$ cat src/rtl/video_pkg.sv
`default_nettype none
// ---------------------------------------------------------------------------
// video_pkg : attribute layout, colour constants and helpers for text video
// Rev 1.0
// ---------------------------------------------------------------------------
package video_pkg;

  localparam int c_ATTR_UL    = 7;
  localparam int c_PAPER_MSB  = 6;
  localparam int c_PAPER_LSB  = 4;
  localparam int c_BRIGHT     = 3;
  localparam int c_INK_MSB    = 2;
  localparam int c_INK_LSB    = 0;

  localparam logic [7:0] c_INK_ON    = 8'hC0;
  localparam logic [7:0] c_BRIGHT_ON = 8'h3F;
  localparam logic [7:0] c_PAPER_ON  = 8'hFF;
  localparam logic [7:0] c_MONO_G    = 8'hC0;
  localparam logic [7:0] c_MONO_B    = 8'h0B;

  typedef struct packed {
    logic [7:0] r;
    logic [7:0] g;
    logic [7:0] b;
  } rgb_t;

  function automatic int clog2(input int v);
    int n;
    n = 0;
    for (int i = 0; i < 31; i++) begin
      if ((1 << i) < v) n = i + 1;
    end
    return n;
  endfunction

endpackage
`default_nettype wire

$ cat src/rtl/text_cell_fetch.sv
`default_nettype none
// ---------------------------------------------------------------------------
// text_cell_fetch : char/attr/font fetch pipeline with underline+cursor overlay
// Rev 1.0
// ---------------------------------------------------------------------------
module text_cell_fetch
  import video_pkg::*;
#(
  parameter int AW     = 11,
  parameter int CHAR_H = 10,
  parameter int NCELLS = 1600
) (
  input  logic          clk,
  input  logic          rst,
  input  logic          i_start,
  input  logic [AW-1:0] i_cell,
  input  logic [3:0]    i_line,
  input  logic          i_cursor_en,
  input  logic          i_blink,
  input  logic [AW-1:0] i_cursor_pos,
  output logic [AW-1:0] o_text_addr,
  output logic          o_text_rd,
  input  logic [7:0]    i_char_q,
  input  logic [7:0]    i_attr_q,
  output logic [11:0]   o_font_addr,
  output logic          o_font_rd,
  input  logic [7:0]    i_font_q,
  output logic [7:0]    o_shadow,
  output logic [6:0]    o_attr
);

  logic [AW-1:0] r_text_addr;
  logic          r_text_rd;
  logic          r_char_vld;
  logic [11:0]   r_font_addr;
  logic          r_font_rd;
  logic          r_font_vld;
  logic [7:0]    r_attr;
  logic [7:0]    r_shadow;
  logic          w_ul;
  logic          w_cur;

  assign w_ul  = r_attr[c_ATTR_UL] && (i_line == 4'(CHAR_H - 1));
  // r_text_addr still holds this cell's index, so it doubles as the cursor compare operand
  assign w_cur = i_cursor_en && i_blink && (r_text_addr == i_cursor_pos) &&
                 ({1'b0, i_cursor_pos} < (AW + 1)'(NCELLS)) &&
                 (({1'b0, i_line} + 5'd2) >= 5'(CHAR_H));

  always_ff @(posedge clk or negedge rst) begin
    if (!rst) begin
      r_text_addr <= '0;
      r_text_rd   <= 1'b0;
      r_char_vld  <= 1'b0;
      r_font_addr <= '0;
      r_font_rd   <= 1'b0;
      r_font_vld  <= 1'b0;
      r_attr      <= '0;
      r_shadow    <= '0;
    end else begin
      r_text_rd  <= i_start;
      r_char_vld <= r_text_rd;
      r_font_rd  <= r_char_vld;
      r_font_vld <= r_font_rd;
      if (i_start) r_text_addr <= i_cell;
      if (r_char_vld) begin
        r_attr      <= i_attr_q;
        r_font_addr <= {i_char_q, i_line};
      end
      if (r_font_vld) r_shadow <= (w_ul ? 8'hFF : i_font_q) | (w_cur ? 8'hFF : 8'h00);
    end
  end

  assign o_text_addr = r_text_addr;
  assign o_text_rd   = r_text_rd;
  assign o_font_addr = r_font_addr;
  assign o_font_rd   = r_font_rd;
  assign o_shadow    = r_shadow;
  assign o_attr      = r_attr[6:0];

endmodule
`default_nettype wire

$ cat src/rtl/text_video_engine.sv
`default_nettype none
// ---------------------------------------------------------------------------
// text_video_engine : parametrised text-mode pixel engine with blinking cursor
// Rev 1.0
// ---------------------------------------------------------------------------
module text_video_engine
  import video_pkg::*;
#(
  parameter int COLS       = 64,
  parameter int ROWS       = 25,
  parameter int CHAR_H     = 10,
  parameter int SCALE_X    = 2,
  parameter int SCALE_Y    = 2,
  parameter int H_ORG      = 162,
  parameter int V_ORG      = 63,
  parameter int CW         = 11,
  parameter int BLINK_LOG2 = 5,
  parameter int AW         = clog2(COLS * ROWS)
) (
  input  logic          clk,
  input  logic          rst,
  input  logic [CW-1:0] hcnt,
  input  logic [CW-1:0] vcnt,
  input  logic          visible,
  input  logic          color_en,
  input  logic          cursor_en,
  input  logic [AW-1:0] cursor_pos,
  output logic [AW-1:0] text_addr,
  output logic          text_rd,
  input  logic [7:0]    char_q,
  input  logic [7:0]    attr_q,
  output logic [11:0]   font_addr,
  output logic          font_rd,
  input  logic [7:0]    font_q,
  output logic [7:0]    r,
  output logic [7:0]    g,
  output logic [7:0]    b,
  output logic          de
);

  localparam int c_CELL_W  = 8 * SCALE_X;
  localparam int c_H_START = H_ORG - c_CELL_W;
  localparam int c_H_END   = H_ORG + COLS * c_CELL_W;
  localparam int c_V_END   = V_ORG + ROWS * CHAR_H * SCALE_Y;
  localparam int c_RXW     = (SCALE_X > 1) ? clog2(SCALE_X) : 1;
  localparam int c_RYW     = (SCALE_Y > 1) ? clog2(SCALE_Y) : 1;
  localparam int c_CLW     = clog2(COLS + 1);

  logic [c_RXW-1:0]      r_rep,  w_rep;
  logic [2:0]            r_bit,  w_bit;
  logic [c_CLW-1:0]      r_col,  w_col;
  logic                  r_hrun, w_hrun;
  logic                  w_last, w_t0, w_hwin, w_vwin;
  logic [AW-1:0]         w_cell;
  logic [c_RYW-1:0]      r_rep_y;
  logic [3:0]            r_line;
  logic [AW-1:0]         r_row_base;
  logic                  r_armed;
  logic [BLINK_LOG2-1:0] r_frame;
  logic [7:0]            r_shift;
  logic [6:0]            r_dattr;
  logic [7:0]            w_shadow;
  logic [6:0]            w_attr;
  logic [7:0]            w_bright;
  rgb_t                  w_ink, w_paper, r_rgb;
  logic                  r_de;

  // Counters describe the pixel currently on hcnt; column index is the fetch column,
  // display runs one cell behind it.
  always_comb begin
    w_rep  = '0;
    w_bit  = '0;
    w_col  = '0;
    w_hrun = 1'b0;
    if (hcnt == CW'(c_H_START)) begin
      w_hrun = 1'b1;
    end else if (r_hrun) begin
      w_hrun = 1'b1;
      w_rep  = r_rep;
      w_bit  = r_bit;
      w_col  = r_col;
      if (r_rep == c_RXW'(SCALE_X - 1)) begin
        w_rep = '0;
        if (r_bit == 3'd7) begin
          w_bit = '0;
          if (r_col == c_CLW'(COLS)) w_hrun = 1'b0;
          else                       w_col  = r_col + 1'b1;
        end else begin
          w_bit = r_bit + 1'b1;
        end
      end else begin
        w_rep = r_rep + 1'b1;
      end
    end
  end

  assign w_hwin = (hcnt >= CW'(H_ORG)) && (hcnt < CW'(c_H_END));
  assign w_vwin = r_armed && (vcnt >= CW'(V_ORG)) && (vcnt < CW'(c_V_END));
  assign w_last = w_hrun && (w_rep == c_RXW'(SCALE_X - 1)) && (w_bit == 3'd7);
  assign w_t0   = w_hrun && w_vwin && (w_rep == '0) && (w_bit == 3'd0) && (w_col < c_CLW'(COLS));
  assign w_cell = r_row_base + AW'(w_col);

  always_ff @(posedge clk or negedge rst) begin
    if (!rst) begin
      r_rep   <= '0;
      r_bit   <= '0;
      r_col   <= '0;
      r_hrun  <= 1'b0;
      r_shift <= '0;
      r_dattr <= '0;
    end else begin
      r_rep  <= w_rep;
      r_bit  <= w_bit;
      r_col  <= w_col;
      r_hrun <= w_hrun;
      if (w_last) begin
        r_shift <= w_shadow;
        r_dattr <= w_attr;
      end else if (w_hrun && (w_rep == c_RXW'(SCALE_X - 1))) begin
        r_shift <= {r_shift[6:0], 1'b0};
      end
    end
  end

  // Drawing stays off after reset until a fresh V_ORG line re-arms the counters.
  always_ff @(posedge clk or negedge rst) begin
    if (!rst) begin
      r_rep_y    <= '0;
      r_line     <= '0;
      r_row_base <= '0;
      r_armed    <= 1'b0;
      r_frame    <= '0;
    end else if (hcnt == '0) begin
      if (vcnt == '0) r_frame <= r_frame + 1'b1;
      if (vcnt == CW'(V_ORG)) begin
        r_rep_y    <= '0;
        r_line     <= '0;
        r_row_base <= '0;
        r_armed    <= 1'b1;
      end else if (r_armed && (vcnt > CW'(V_ORG)) && (vcnt < CW'(c_V_END))) begin
        if (r_rep_y == c_RYW'(SCALE_Y - 1)) begin
          r_rep_y <= '0;
          if (r_line == 4'(CHAR_H - 1)) begin
            r_line     <= '0;
            r_row_base <= r_row_base + AW'(COLS);
          end else begin
            r_line <= r_line + 1'b1;
          end
        end else begin
          r_rep_y <= r_rep_y + 1'b1;
        end
      end
    end
  end

  text_cell_fetch #(
    .AW     (AW),
    .CHAR_H (CHAR_H),
    .NCELLS (COLS * ROWS)
  ) u_fetch (
    .clk          (clk),
    .rst          (rst),
    .i_start      (w_t0),
    .i_cell       (w_cell),
    .i_line       (r_line),
    .i_cursor_en  (cursor_en),
    .i_blink      (r_frame[BLINK_LOG2-1]),
    .i_cursor_pos (cursor_pos),
    .o_text_addr  (text_addr),
    .o_text_rd    (text_rd),
    .i_char_q     (char_q),
    .i_attr_q     (attr_q),
    .o_font_addr  (font_addr),
    .o_font_rd    (font_rd),
    .i_font_q     (font_q),
    .o_shadow     (w_shadow),
    .o_attr       (w_attr)
  );

  always_comb begin
    w_bright = r_dattr[c_BRIGHT] ? c_BRIGHT_ON : 8'h00;
    w_ink    = '0;
    w_paper  = '0;
    if (color_en) begin
      w_ink.r   = r_dattr[c_INK_MSB]       ? (c_INK_ON | w_bright) : w_bright;
      w_ink.g   = r_dattr[c_INK_MSB - 1]   ? (c_INK_ON | w_bright) : w_bright;
      w_ink.b   = r_dattr[c_INK_LSB]       ? (c_INK_ON | w_bright) : w_bright;
      w_paper.r = r_dattr[c_PAPER_MSB]     ? c_PAPER_ON : 8'h00;
      w_paper.g = r_dattr[c_PAPER_MSB - 1] ? c_PAPER_ON : 8'h00;
      w_paper.b = r_dattr[c_PAPER_LSB]     ? c_PAPER_ON : 8'h00;
    end else begin
      w_ink.g = c_MONO_G;
      w_ink.b = c_MONO_B;
    end
  end

  always_ff @(posedge clk or negedge rst) begin
    if (!rst) begin
      r_rgb <= '0;
      r_de  <= 1'b0;
    end else begin
      r_de <= visible;
      if (visible && w_hwin && w_vwin) r_rgb <= r_shift[7] ? w_ink : w_paper;
      else                             r_rgb <= '0;
    end
  end

  assign r  = r_rgb.r;
  assign g  = r_rgb.g;
  assign b  = r_rgb.b;
  assign de = r_de;

endmodule
`default_nettype wire

$ cat config.mk
export PLATFORM = ihp-sg13g2
export DESIGN_NAME = text_video_engine
export DESIGN_NICKNAME = d
export VERILOG_FILES = /design/src/rtl/video_pkg.sv /design/src/rtl/text_cell_fetch.sv /design/src/rtl/text_video_engine.sv
export SDC_FILE = /design/constraint.sdc
export NUM_CORES = 1
export LEC_CHECK = 0
export BUFFER_PORTS_ARGS = -buffer_cell sg13g2_buf_2
export CORE_ASPECT_RATIO = 0.9
export CORE_MARGIN = 20
export CORE_UTILIZATION = 45
export DETAILED_ROUTE_END_ITERATION = 8
export HOLD_SLACK_MARGIN = 0.12
export PLACE_DENSITY = 0.68
export SETUP_SLACK_MARGIN = 0.02
export SLEW_MARGIN = 30
export SYNTH_ARGS = -nofsm -noshare
export SYNTH_HDL_FRONTEND = slang
export SYNTH_SLANG_ARGS = --single-unit
export TNS_END_PERCENT = 100
$ cat constraint.sdc
create_clock -name clk -period 1.38 [get_ports clk]
set_input_delay 0.069 -clock clk [delete_from_list [all_inputs] [get_ports clk]]
set_output_delay 0.069 -clock clk [all_outputs]
set_load 0.05 [all_outputs]
# Word level (Yosys, flattened, before mapping)
# Index checks and enable logic that the tools add are counted.
# word_totals
register_bits,117
out_inout_bits,50
wordCells,123
# classes
n_addsub,9
order_cmp,8
eq_ne,7
n_mux,44
bitwise,2
n_reduce_logical,30
# ops
operator,count
8-bit two-way mux,11
24-bit two-way mux,3
11-bit two-way mux,4
7-bit two-way mux,5
11-bit zero test,2
11-bit < comparator (second input constant),2
1-bit logical AND,18
16-bit two-way mux,1
4-bit two-way mux,4
3-bit two-way mux,4
11-bit by 7-bit adder with 11-bit output,1
11-bit by 7-bit adder with 11-bit output (second input constant),1
11-bit == test,1
11-bit by 6-bit == test with 1-bit output (second input constant),1
11-bit by 8-bit == test with 1-bit output (second input constant),1
11-bit by 6-bit greater-or-equal comparator with 1-bit output (second input constant),1
11-bit by 8-bit greater-or-equal comparator with 1-bit output (second input constant),1
11-bit by 6-bit greater-than comparator with 1-bit output (second input constant),1
11-bit by 10-bit < comparator with 1-bit output (second input constant),1
1-bit two-way mux,11
8-bit OR,1
2-bit nonzero test,4
7-bit by 1-bit adder with 7-bit output (second input constant),1
7-bit == test (second input constant),1
other kinds (15),19

# Depth between registers and ports, before layout
# Gate-level depths: netlist of run 1.
# depth
ltp_word,10
depth_mapped,8
depth_no_buf,6

# Cells and area by module
# A second synthesis of run 1 with hierarchy kept.
# unflattened
cells_unflattened,447
hier_area_um2,8334.9
# modules_own_cells
module,instances,cells_per_inst,area_each_um2,seq_area_each_um2
text_video_engine,1,315,5098.3,2498.4
text_cell_fetch,1,132,3236.6,2106.5

# Worst setup path after synthesis of run 1
# Ideal clock, no wire load.
# synth_timing
kind,reg-to-reg
start,register r_bit[0]
end,register u_fetch.r_text_addr[9] (netlist: u_fetch.o_text_addr[9])
setup_time_ns,0.121
t_arrival_ns,1.127
path_slack_ns,0.131
stages_incl_launch_ff,8
synth_period_minus_slack_ns,1.249
path_cell_list,dfrbpq_1 nand4_1 buf_4 nor3_2 xnor2_1 a21oi_2 nand2b_2 mux2_1
# synth_via
elab_chain_len,9
# synth_lines
element,line,source
"start, declared",text_video_engine.sv:50,"logic [2:0] r_bit, w_bit;"
"start signal, assigned",text_video_engine.sv:113,r_bit <= w_bit;
branches (longest 9 deep; another with 11-bit by 7-bit adder with 11-bit output),-,
"end signal, assigned",text_cell_fetch.sv:64,if (i_start) r_text_addr <= i_cell;
"end, declared",text_cell_fetch.sv:32,logic [AW-1:0] r_text_addr;
# Parallel ways; which one is timed is not known.
# A chain may end at the register's enable or synchronous reset.

# Worst setup path after layout of run 1
# layout_timing
start,register r_col[2]
end,register u_fetch.r_text_addr[7] (netlist: u_fetch.o_text_addr[7])
# layout_via
elab_chain_len,10
# layout_lines
element,line,source
"start, declared",text_video_engine.sv:51,"logic [c_CLW-1:0] r_col, w_col;"
"start signal, assigned",text_video_engine.sv:114,r_col <= w_col;
branches (longest 10 deep; another with 11-bit by 7-bit adder with 11-bit output),-,
# Parallel ways; which one is timed is not known.

==> results of run 1 <==
## worst max-delay path: stages (launching register included)
cell and delay (ns):
dfrbpq_1 0.23, nand4_1 0.18, nor3_2 0.13, xnor2_1 0.16
a21oi_2 0.09, nand2b_2 0.19, mux2_1 0.18
## how the worst max path moves through the flow
stage | start | end | slack [ns]
6_report | r_col[2]$_DFF_PN0_ | u_fetch.o_text_addr[7]$_DFFE_PN0P_ | 0.10
5_1_grt | r_bit[0]$_DFF_PN0_ | u_fetch.o_text_addr[3]$_DFFE_PN0P_ | 0.02
4_1_cts | r_bit[1]$_DFF_PN0_ | u_fetch.o_text_addr[3]$_DFFE_PN0P_ | 0.02
3_5_place_dp | hcnt[5] | r_row_base[10]$_DFFE_PN0P_ | 0.009
3_3_place_gp | hcnt[0] | r_row_base[10]$_DFFE_PN0P_ | 0.04
2_1_floorplan | r_bit[0]$_DFF_PN0_ | u_fetch.o_text_addr[9]$_DFFE_PN0P_ | 0.13
## per-stage QoR
stage	power (mW)	worst slack (ns)	area, um^2	utilization [%]
after detailed placement	3.883	0.008565	9047	53.54
after global placement	3.879	0.04483	9047	53.54
after CTS	6.477	0.02018	10360	61.33
after global routing	6.589	0.02194	10400	61.54
after floorplan	3.760	0.1313	7940	-
final	6.434	0.1049	10400	61.54
## cell usage after synthesis (10+ instances only)
| library cell | instances | area share (%) |
|---|---|---|
| dfrbpq_1 | 94 | 58 |
| mux2_1 | 47 | 11 |
| inv_1 | 35 | 2.4 |
| nor2_1 | 27 | 2.5 |
| xnor2_1 | 26 | 4.8 |
| buf_1 | 24 | 2.2 |
| nand2_1 | 21 | 1.9 |
| a21oi_1 | 15 | 1.7 |
| nand3_1 | 14 | 1.6 |
| o21ai_1 | 13 | 1.5 |
| nor3_1 | 12 | 1.4 |
| nand4_1 | 11 | 1.5 |
| a22oi_1 | 10 | 1.4 |
## power by group through the flow
stage | sequential (mW) | clock, mW | combinational, mW
3_3_place_gp | 3.72 | 0 | 0.159
2_1_floorplan | 3.72 | 0 | 0.0356
4_1_cts | 3.69 | 2.57 | 0.223
5_1_grt | 3.69 | 2.66 | 0.240
3_5_place_dp | 3.72 | 0 | 0.162
6_report | 3.69 | 2.52 | 0.222
## sequential cells by signal, indices dropped and copies added (netlist names), 2 cells and up
register             flops
b                        3
g                        2
r                        2
r_bit                    3
r_col                    7
r_dattr                  7
r_frame                  5
r_line                   4
r_row_base               5
r_shift                  8
u_fetch.o_font_addr     12
u_fetch.o_shadow         8
u_fetch.o_text_addr     11
u_fetch.r_attr           8
## cell type report
type                       instances  area, um^2  share of cell area (%)
timing repair buffer             192        1918                   18.44
inverter                          35       190.5                   1.832
clock buffer                      17       749.3                   7.206
multi-input combinational        245        2925                   28.13
clock inverter                     2       10.89                  0.1047
sequential                        94        4605                   44.29
## cell families after synthesis
group | count (synthesis)
simple gates | 122
flops | 94
buf+inv | 63
mux | 47
compound gates | 45
xor+xnor | 31
## metal layers
layer   vias to the layer above  part of all wire, %
Metal1                     1806                    -
Metal5                        -                    0
Metal3                       39                   48
Metal2                     1491                   50
Metal4                        0                  1.5
## repair_timing
item,in CTS,in global routing
endpoints found under the setup margin,0,15
resized for setup,0,5
setup buffers,0,3
endpoints found under the hold margin,36,0
hold buffers,34,0
==> flow_metrics.py, run 1 <==
metrics = {
    "status": {
        "status": "complete, but fails checks",
        "violations": "max-fanout violations",
    },
    "cells_and_area": {
        "fillers": 805,
        "area_growth_pct": 30.96,
        "nets": 647,
        "layout.cells.non_filler": 585,
        "final_common_cell": "buf_2",
        "drive_gt1_share_pct": 25.30,
        "antenna_cells": 0,
        "final_cell_mix": "buf_2 (120), dfrbpq_1 (94), mux2_1 (47)",
    },
    "setup_path": {
        "worstSetupEndpointType": "flip-flop",
        "path_class": "reg -> reg",
        "cp-start-kind": "flip-flop",
        "arrival_ns": 1.45,
        "path_max_fanout": 6,
        "worst_ep_required_time_ns": 1.55,
        "r2r_end": "u_fetch.o_text_addr[7]$_DFFE_PN0P_",
        "ff2ff_setup_slack_ns": 0.10,
        "reg2reg_depth": 6,
        "rr_startpoint": "r_col[2]$_DFF_PN0_",
    },
    "timing": {
        "slew_violations": 0,
        "clock-skew-final_ns": 0.005175,
        "fmax_ghz": 0.7843,
        "maxSlewHeadroom_pct": 87.29,
        "fin_crit_sh_pct": 92.40,
        "fin_tns_setup_ns": 0,
        "timing.hold.ws_ns": 0.1377,
        "finalHoldViolCount": 0,
        "rsz0062_at_grt": "false",
        "worst_pin_slew_ns": 0.3186,
        "finalCriticalPeriod_ns": 1.275,
        "setup_viol": 0,
        "drv_fanout": 1,
    },
    "logic_synthesis": {
        "yosysSeqAreaShare_pct": 58.00,
        "synth_compound_area_share_pct": 5.731,
        "synthXorXnorAreaFrac_pct": 5.668,
        "avgSynthCellArea_um2": 19.75,
        "synth.area.mux_share_pct": 10.74,
        "synth_comb_area_leader": "simple AND/OR/NAND/NOR gates",
        "synth_simple_gate_area_share_pct": 14.56,
        "ys_types": 33,
        "yosysWarningCount": 1,
        "netlist_area_um2": 7940,
        "netlist_instances": 402,
        "synth_fp_nets": 464,
        "synth-seq-cells": 94,
        "ys.flop_type": "dfrbpq_1",
    },
    "floorplan": {
        "rows": 32,
        "ios": 112,
        "die_area_um2": 29890,
        "n_tap_cell": 0,
        "initial_core_util_pct": 46.99,
        "die_y_um": 166.0,
        "die_w_um": 180.0,
        "core_area_um2": 16900,
    },
    "cts": {
        "cts_made_buffers": 17,
        "cts_tree": "done",
        "h-tree-depth": 4,
        "cts_buffer_depth": 2,
        "clkSinkCount": 94,
        "clkTransAtPathRegs_ns": 0.03,
        "root_buffer": "buf_8",
        "clock_latency_ns": 0.29,
    },
    "worst_hold_path": {
        "hp-start": "vcnt[10]",
        "holdPathStages": 4,
        "whs_endpoint": "r_frame[0]$_DFFE_PN0P_",
        "hp-class": "in -> reg",
    },
    "grt": {
        "metal4_usage_pct": 0,
        "grt_usage_pct": 7.116,
        "grt_first_pass_wirelength_mm": 24.24,
        "metal3_usage_pct": 12.48,
        "grt_max_degree": 17,
        "overflow": 0,
        "grt_pass1_vias": 3656,
        "grtUsagemetal2_pct": 16.39,
        "antenna_found_initial": 0,
        "busiest_layer": "Metal2",
    },
    "power": {
        "leakage_nw": 489.8,
        "p_per_area_nw_per_um2": 618.7,
        "irDropWorstVdd_uv": 7162,
        "internal_power_mw": 5.544,
        "pwr-share-comb_pct": 3.5,
        "p_clk_share_pct": 39.2,
        "seq_power_share_pct": 57.3,
        "switching_share_pct": 13.83,
        "switchingPower_mw": 0.8896,
    },
    "placement": {
        "place_inst": 529,
        "io_buffers": 111,
        "dp_hpwl_mm": 12.18,
        "gp_congestion": 0.6158,
    },
    "detailed_routing": {
        "vias": 3336,
        "wl_metal4_um": 232,
        "final_antenna_net_count": 0,
        "vias_per_cell": 5.703,
        "dr.pass1.iters": 4,
        "drt_iter0_drc": 138,
        "drt-total-wl_mm": 15.70,
        "drc": 0,
        "wl_per_cell_um": 26.84,
        "metal2_length_mm": 7.871,
        "wl_metal3_mm": 7.600,
    },
    "run": {
        "cap_violations": 0,
    },
}
Note: power is estimated with default switching activity, not from simulation.
==> run 2: changes to the inputs <==
--- a/config.mk
+++ b/config.mk
@@ -7,7 +7,7 @@
 export LEC_CHECK = 0
 export BUFFER_PORTS_ARGS = -buffer_cell sg13g2_buf_2
 export CORE_ASPECT_RATIO = 0.9
-export CORE_MARGIN = 20
+export CORE_MARGIN = 22
 export CORE_UTILIZATION = 45
 export DETAILED_ROUTE_END_ITERATION = 8
 export HOLD_SLACK_MARGIN = 0.12
==> flow_metrics.py, run 2 (synthesis results as in run 1) <==
metrics = {
    "setup_path": {
        "rr_startpoint": "r_col[0]$_DFF_PN0_",
        "arrival_ns": 1.45,
        "ff2ff_setup_slack_ns": 0.10,
        "path_class": "in -> reg",
        "cp-start-kind": "primary input",
        "worstSetupEndpointType": "flip-flop",
        "path_max_fanout": 2,
        "r2r_end": "u_fetch.o_text_addr[9]$_DFFE_PN0P_",
        "worst_ep_required_time_ns": 1.55,
        "reg2reg_depth": 6,
    },
    "placement": {
        "io_buffers": 111,
        "pre_cts_ws_ns": 0.03797,
        "dp_hpwl_mm": 12.22,
        "gp_congestion": 0.5921,
    },
    "detailed_routing": {
        "final_antenna_net_count": 0,
        "drt-total-wl_mm": 15.74,
        "wl_per_cell_um": 26.95,
        "dr.pass1.iters": 6,
        "drc": 0,
        "vias": 3346,
        "drt_iter0_drc": 125,
        "vias_per_cell": 5.729,
    },
    "worst_hold_path": {
        "holdPathStages": 6,
        "hp-start": "vcnt[1]",
        "hp-class": "in -> reg",
        "whs_endpoint": "r_frame[3]$_DFFE_PN0P_",
    },
    "floorplan": {
        "core_area_um2": 17420,
        "initial_core_util_pct": 45.57,
        "die_y_um": 170.0,
        "rows": 33,
        "n_tap_cell": 0,
        "die_w_um": 184.0,
        "ios": 112,
        "die_area_um2": 31290,
    },
    "power": {
        "switching_share_pct": 14.02,
        "p_clk_share_pct": 39.4,
        "total_power_mw": 6.442,
        "pwr-share-comb_pct": 3.3,
        "leakage_nw": 516.1,
        "irDropWorstVdd_uv": 7477,
        "internal_power_mw": 5.539,
        "seq_power_share_pct": 57.2,
        "switchingPower_mw": 0.9029,
        "p_per_area_nw_per_um2": 621.9,
    },
    "cells_and_area": {
        "largest_reg_flops": 12,
        "nets": 646,
        "final_cell_mix": "buf_2 (118), dfrbpq_1 (94), mux2_1 (47)",
        "fillers": 890,
        "antenna_cells": 0,
        "fin_util_pct": 59.45,
        "final_common_cell": "buf_2",
        "drive_gt1_share_pct": 24.83,
        "area_growth_pct": 30.46,
    },
    "cts": {
        "cts_buffer_depth": 2,
        "h-tree-depth": 4,
        "clkTransAtPathRegs_ns": 0.03,
        "root_buffer": "buf_8",
        "clock_latency_ns": 0.30,
        "cts_made_buffers": 17,
        "clkSinkCount": 94,
        "cts_tree": "done",
    },
    "timing": {
        "drv_fanout": 1,
        "rsz0062_at_grt": "false",
        "setup_viol": 0,
        "fmax_ghz": 0.7778,
        "setup_ws_ns": 0.09432,
        "finalCriticalPeriod_ns": 1.286,
        "worst_pin_slew_ns": 0.2960,
        "fin_tns_setup_ns": 0,
        "fin_crit_sh_pct": 93.17,
        "timing.hold.ws_ns": 0.1217,
        "slew_violations": 0,
        "maxSlewHeadroom_pct": 88.19,
        "clock-skew-final_ns": 0.009966,
        "finalHoldViolCount": 0,
    },
    "grt": {
        "antenna_found_initial": 0,
        "grt_max_degree": 17,
        "overflow": 0,
        "grt_first_pass_wirelength_mm": 23.98,
        "grt_pass1_vias": 3599,
        "grt_usage_pct": 6.848,
    },
    "status": {
        "violations": "max-fanout violations",
        "status": "complete, but fails checks",
    },
    "run": {
        "cap_violations": 0,
    },
}
[run 2: per-stage QoR]
step                      cell area (um^2)  cells
after global placement                9054    530
after CTS                            10340    581
after global routing                 10360    584
after floorplan                       7940    402
after detailed placement              9054    530
final                                10360    584
[run 2: per-layer routing]
layer	GRT usage, %	vias up	wire length [um]
Metal2	16.28	1505	7940
Metal4	0.02912	0	238
Metal1	-	1796	-
Metal3	11.61	45	7561
Metal5	0	-	0
[run 2: what timing repair did]
action                                  in CTS  in global routing
setup buffers                                0                  4
gates resized for setup                      0                  1
endpoints found under the hold margin       36                  0
hold buffers                                32                  0
endpoints found under the setup margin       0                 12
[run 2: worst max path at each step]
stage,slack [ns],endpoint,from,depth (start not counted)
after global placement,0.07,r_shift[6]$_DFFE_PN0P_,hcnt[0],7
after CTS,0.06,r_frame[3]$_DFFE_PN0P_,vcnt[4],8
after global routing,0.04,u_fetch.o_text_addr[9]$_DFFE_PN0P_,r_col[0]$_DFF_PN0_,6
final,0.09,r_frame[0]$_DFFE_PN0P_,vcnt[4],8
after detailed placement,0.04,r_shift[5]$_DFFE_PN0P_,hcnt[5],7
after floorplan,0.13,u_fetch.o_text_addr[9]$_DFFE_PN0P_,r_bit[0]$_DFF_PN0_,7
[run 2: critical path, stage by stage]
cell and delay, ns:
dlygate4sd3_1 0.36, buf_2 0.08, nor4_1 0.15, nand2_1 0.11, buf_1 0.09, nor3_1 0.09
dlygate4sd3_1 0.41, xnor2_1 0.09
[run 2: area by class of cell]
class                   instances  area, um^2  area share [%]
inverters                      35       190.5           1.839
clock inverters                 2       10.89          0.1051
flip-flops and latches         94        4605           44.46
repair buffers                191        1882           18.16
multi-input cells             245        2921           28.20
clock buffers                  17       749.3           7.234
[run 2: power by group through the flow]
stage | sequential, mW | clock (mW) | combinational [mW]
2_1_floorplan | 3.72 | 0 | 0.0356
3_3_place_gp | 3.72 | 0 | 0.157
3_5_place_dp | 3.72 | 0 | 0.162
4_1_cts | 3.69 | 2.57 | 0.216
5_1_grt | 3.69 | 2.66 | 0.233
6_report | 3.69 | 2.54 | 0.216
==> run 3: changes to the inputs <==
--- a/config.mk
+++ b/config.mk
@@ -6,12 +6,15 @@
 export NUM_CORES = 1
 export LEC_CHECK = 0
 export BUFFER_PORTS_ARGS = -buffer_cell sg13g2_buf_2
+export CELL_PAD_IN_SITES_DETAIL_PLACEMENT = 1
+export CELL_PAD_IN_SITES_GLOBAL_PLACEMENT = 1
 export CORE_ASPECT_RATIO = 0.9
-export CORE_MARGIN = 22
-export CORE_UTILIZATION = 45
+export CORE_MARGIN = 24
+export CORE_UTILIZATION = 44
 export DETAILED_ROUTE_END_ITERATION = 8
+export GPL_ROUTABILITY_DRIVEN = 0
 export HOLD_SLACK_MARGIN = 0.12
-export PLACE_DENSITY = 0.68
+export PLACE_DENSITY = 0.8
 export SETUP_SLACK_MARGIN = 0.02
 export SLEW_MARGIN = 30
 export SYNTH_ARGS = -nofsm -noshare
==> flow_metrics.py, run 3 (synthesis results as in run 1) <==
metrics = {
    "timing": {
        "rsz0062_at_grt": "false",
        "fin_tns_setup_ns": 0,
        "slew_violations": 0,
        "setup_viol": 0,
        "finalCriticalPeriod_ns": 1.247,
        "worst_pin_slew_ns": 0.2874,
        "fmax_ghz": 0.8020,
        "drv_fanout": 1,
        "fin_crit_sh_pct": 90.35,
        "finalHoldViolCount": 0,
        "clock-skew-final_ns": 0.01011,
        "maxSlewHeadroom_pct": 88.54,
    },
    "placement": {
        "placed_cell_area_um2": 9074,
        "io_buffers": 111,
        "dp_hpwl_mm": 14.16,
    },
    "setup_path": {
        "path_class": "reg -> reg",
        "path_max_fanout": 6,
        "worstSetupEndpointType": "flip-flop",
        "arrival_ns": 1.42,
        "reg2reg_depth": 6,
        "cp-start-kind": "flip-flop",
        "worst_ep_required_time_ns": 1.56,
    },
    "status": {
        "status": "complete, but fails checks",
        "violations": "max-fanout violations",
    },
    "detailed_routing": {
        "drc": 0,
        "drt_iter0_drc": 159,
        "drt-total-wl_mm": 18.71,
        "vias": 3459,
        "final_antenna_net_count": 0,
        "wl_per_cell_um": 32.03,
        "wl_metal4_um": 286,
        "vias_per_cell": 5.923,
        "wl_metal3_mm": 8.030,
        "dr.pass1.iters": 4,
        "metal2_length_mm": 10.39,
    },
    "grt": {
        "grt_pass1_vias": 3847,
        "grt_first_pass_wirelength_mm": 28.60,
        "grt_usage_pct": 7.705,
        "overflow": 0,
        "antenna_found_initial": 0,
        "grt_max_degree": 17,
    },
    "floorplan": {
        "die_y_um": 175.4,
        "n_tap_cell": 0,
        "rows": 33,
        "die_w_um": 189.6,
        "die_area_um2": 33260,
        "initial_core_util_pct": 44.95,
        "ios": 112,
        "core_area_um2": 17660,
    },
    "cells_and_area": {
        "final_cell_mix": "buf_2 (116), dfrbpq_1 (93), mux2_1 (47)",
        "area_growth_pct": 30.48,
        "drive_gt1_share_pct": 25.17,
        "nets": 646,
        "antenna_cells": 0,
        "final_common_cell": "buf_2",
        "fin_util_pct": 58.65,
        "fillers": 1092,
        "fin_area_um2": 10360,
        "largest_reg_flops": 12,
    },
    "cts": {
        "clock_latency_ns": 0.30,
        "h-tree-depth": 4,
        "cts_tree": "done",
        "clkSinkCount": 94,
        "clkTransAtPathRegs_ns": 0.03,
        "cts_buffer_depth": 2,
        "root_buffer": "buf_8",
        "cts_made_buffers": 17,
    },
    "run": {
        "cap_violations": 0,
    },
    "power": {
        "p_per_area_nw_per_um2": 624.2,
        "leakage_nw": 476.8,
        "irDropWorstVdd_uv": 16290,
    },
    "worst_hold_path": {
        "hp-class": "in -> async",
    },
}
[run 3: power by group]
part           internal (mW)  switching [mW]
combinational          0.118           0.104
sequential              3.68         0.00465
clock                   1.74           0.818
[run 3: cell type report]
cell class / count / area (um^2) / area share, %
clock inverter: 2 / 10.89 / 0.1051
sequential: 94 / 4607 / 44.47
multi-input combinational: 245 / 2928 / 28.27
inverter: 35 / 190.5 / 1.839
timing repair buffer: 191 / 1874 / 18.09
clock buffer: 17 / 749.3 / 7.233
[run 3: path summary, 6_finish.rpt]
check | slack [ns] | start | end
worst max register to register | 0.13 | r_col[1]$_DFF_PN0_ | u_fetch.o_text_addr[9]$_DFFE_PN0P_
max in group asynchronous | 0.86 | rst | r_col[0]$_DFF_PN0_
worst max-delay path | 0.13 | r_col[1]$_DFF_PN0_ | u_fetch.o_text_addr[9]$_DFFE_PN0P_
worst min register to register | 0.20 | u_fetch.o_text_rd$_DFF_PN0_ | u_fetch.r_char_vld$_DFF_PN0_
worst min-delay path | 0.13 | rst | u_fetch.o_shadow[2]$_DFFE_PN0P_
min in group clk | 0.13 | vcnt[5] | r_frame[4]$_DFFE_PN0P_
[run 3: per-stage QoR]
step / cells / hold WS (ns) / power, mW / setup WS (ns)
3_5_place_dp: 533 / 0.1782 / 3.889 / 0.03744
2_1_floorplan: 402 / 0.1012 / 3.760 / 0.1313
6_report: 584 / 0.1326 / 6.467 / 0.1332
3_3_place_gp: 533 / 0.1743 / 3.882 / 0.09309
5_1_grt: 584 / 0.1427 / 6.618 / 0.01150
4_1_cts: 581 / 0.1226 / 6.478 / 0.08100
[run 3: what timing repair did]
item | in CTS | in global routing
endpoints found under the hold margin | 33 | 0
endpoints found under the setup margin | 0 | 16
gates resized for setup | 0 | 5
hold buffers | 29 | 0
setup buffers | 0 | 3
[run 3: worst max-delay path, cell delays in order, from the launching register on]
cell and delay (ns):
dfrbpq_1 0.22, nand4_1 0.18, nor3_2 0.13, xnor2_1 0.16
a21oi_2 0.09, nand2b_2 0.19, mux2_1 0.17
[run 3: metal layers]
layer / track usage [%] / up-vias / part of all wire (%)
Metal1: - / 1801 / -
Metal2: 19.96 / 1626 / 56
Metal3: 11.63 / 32 / 43
Metal4: 0.2144 / 0 / 1.5
Metal5: 0 / - / 0
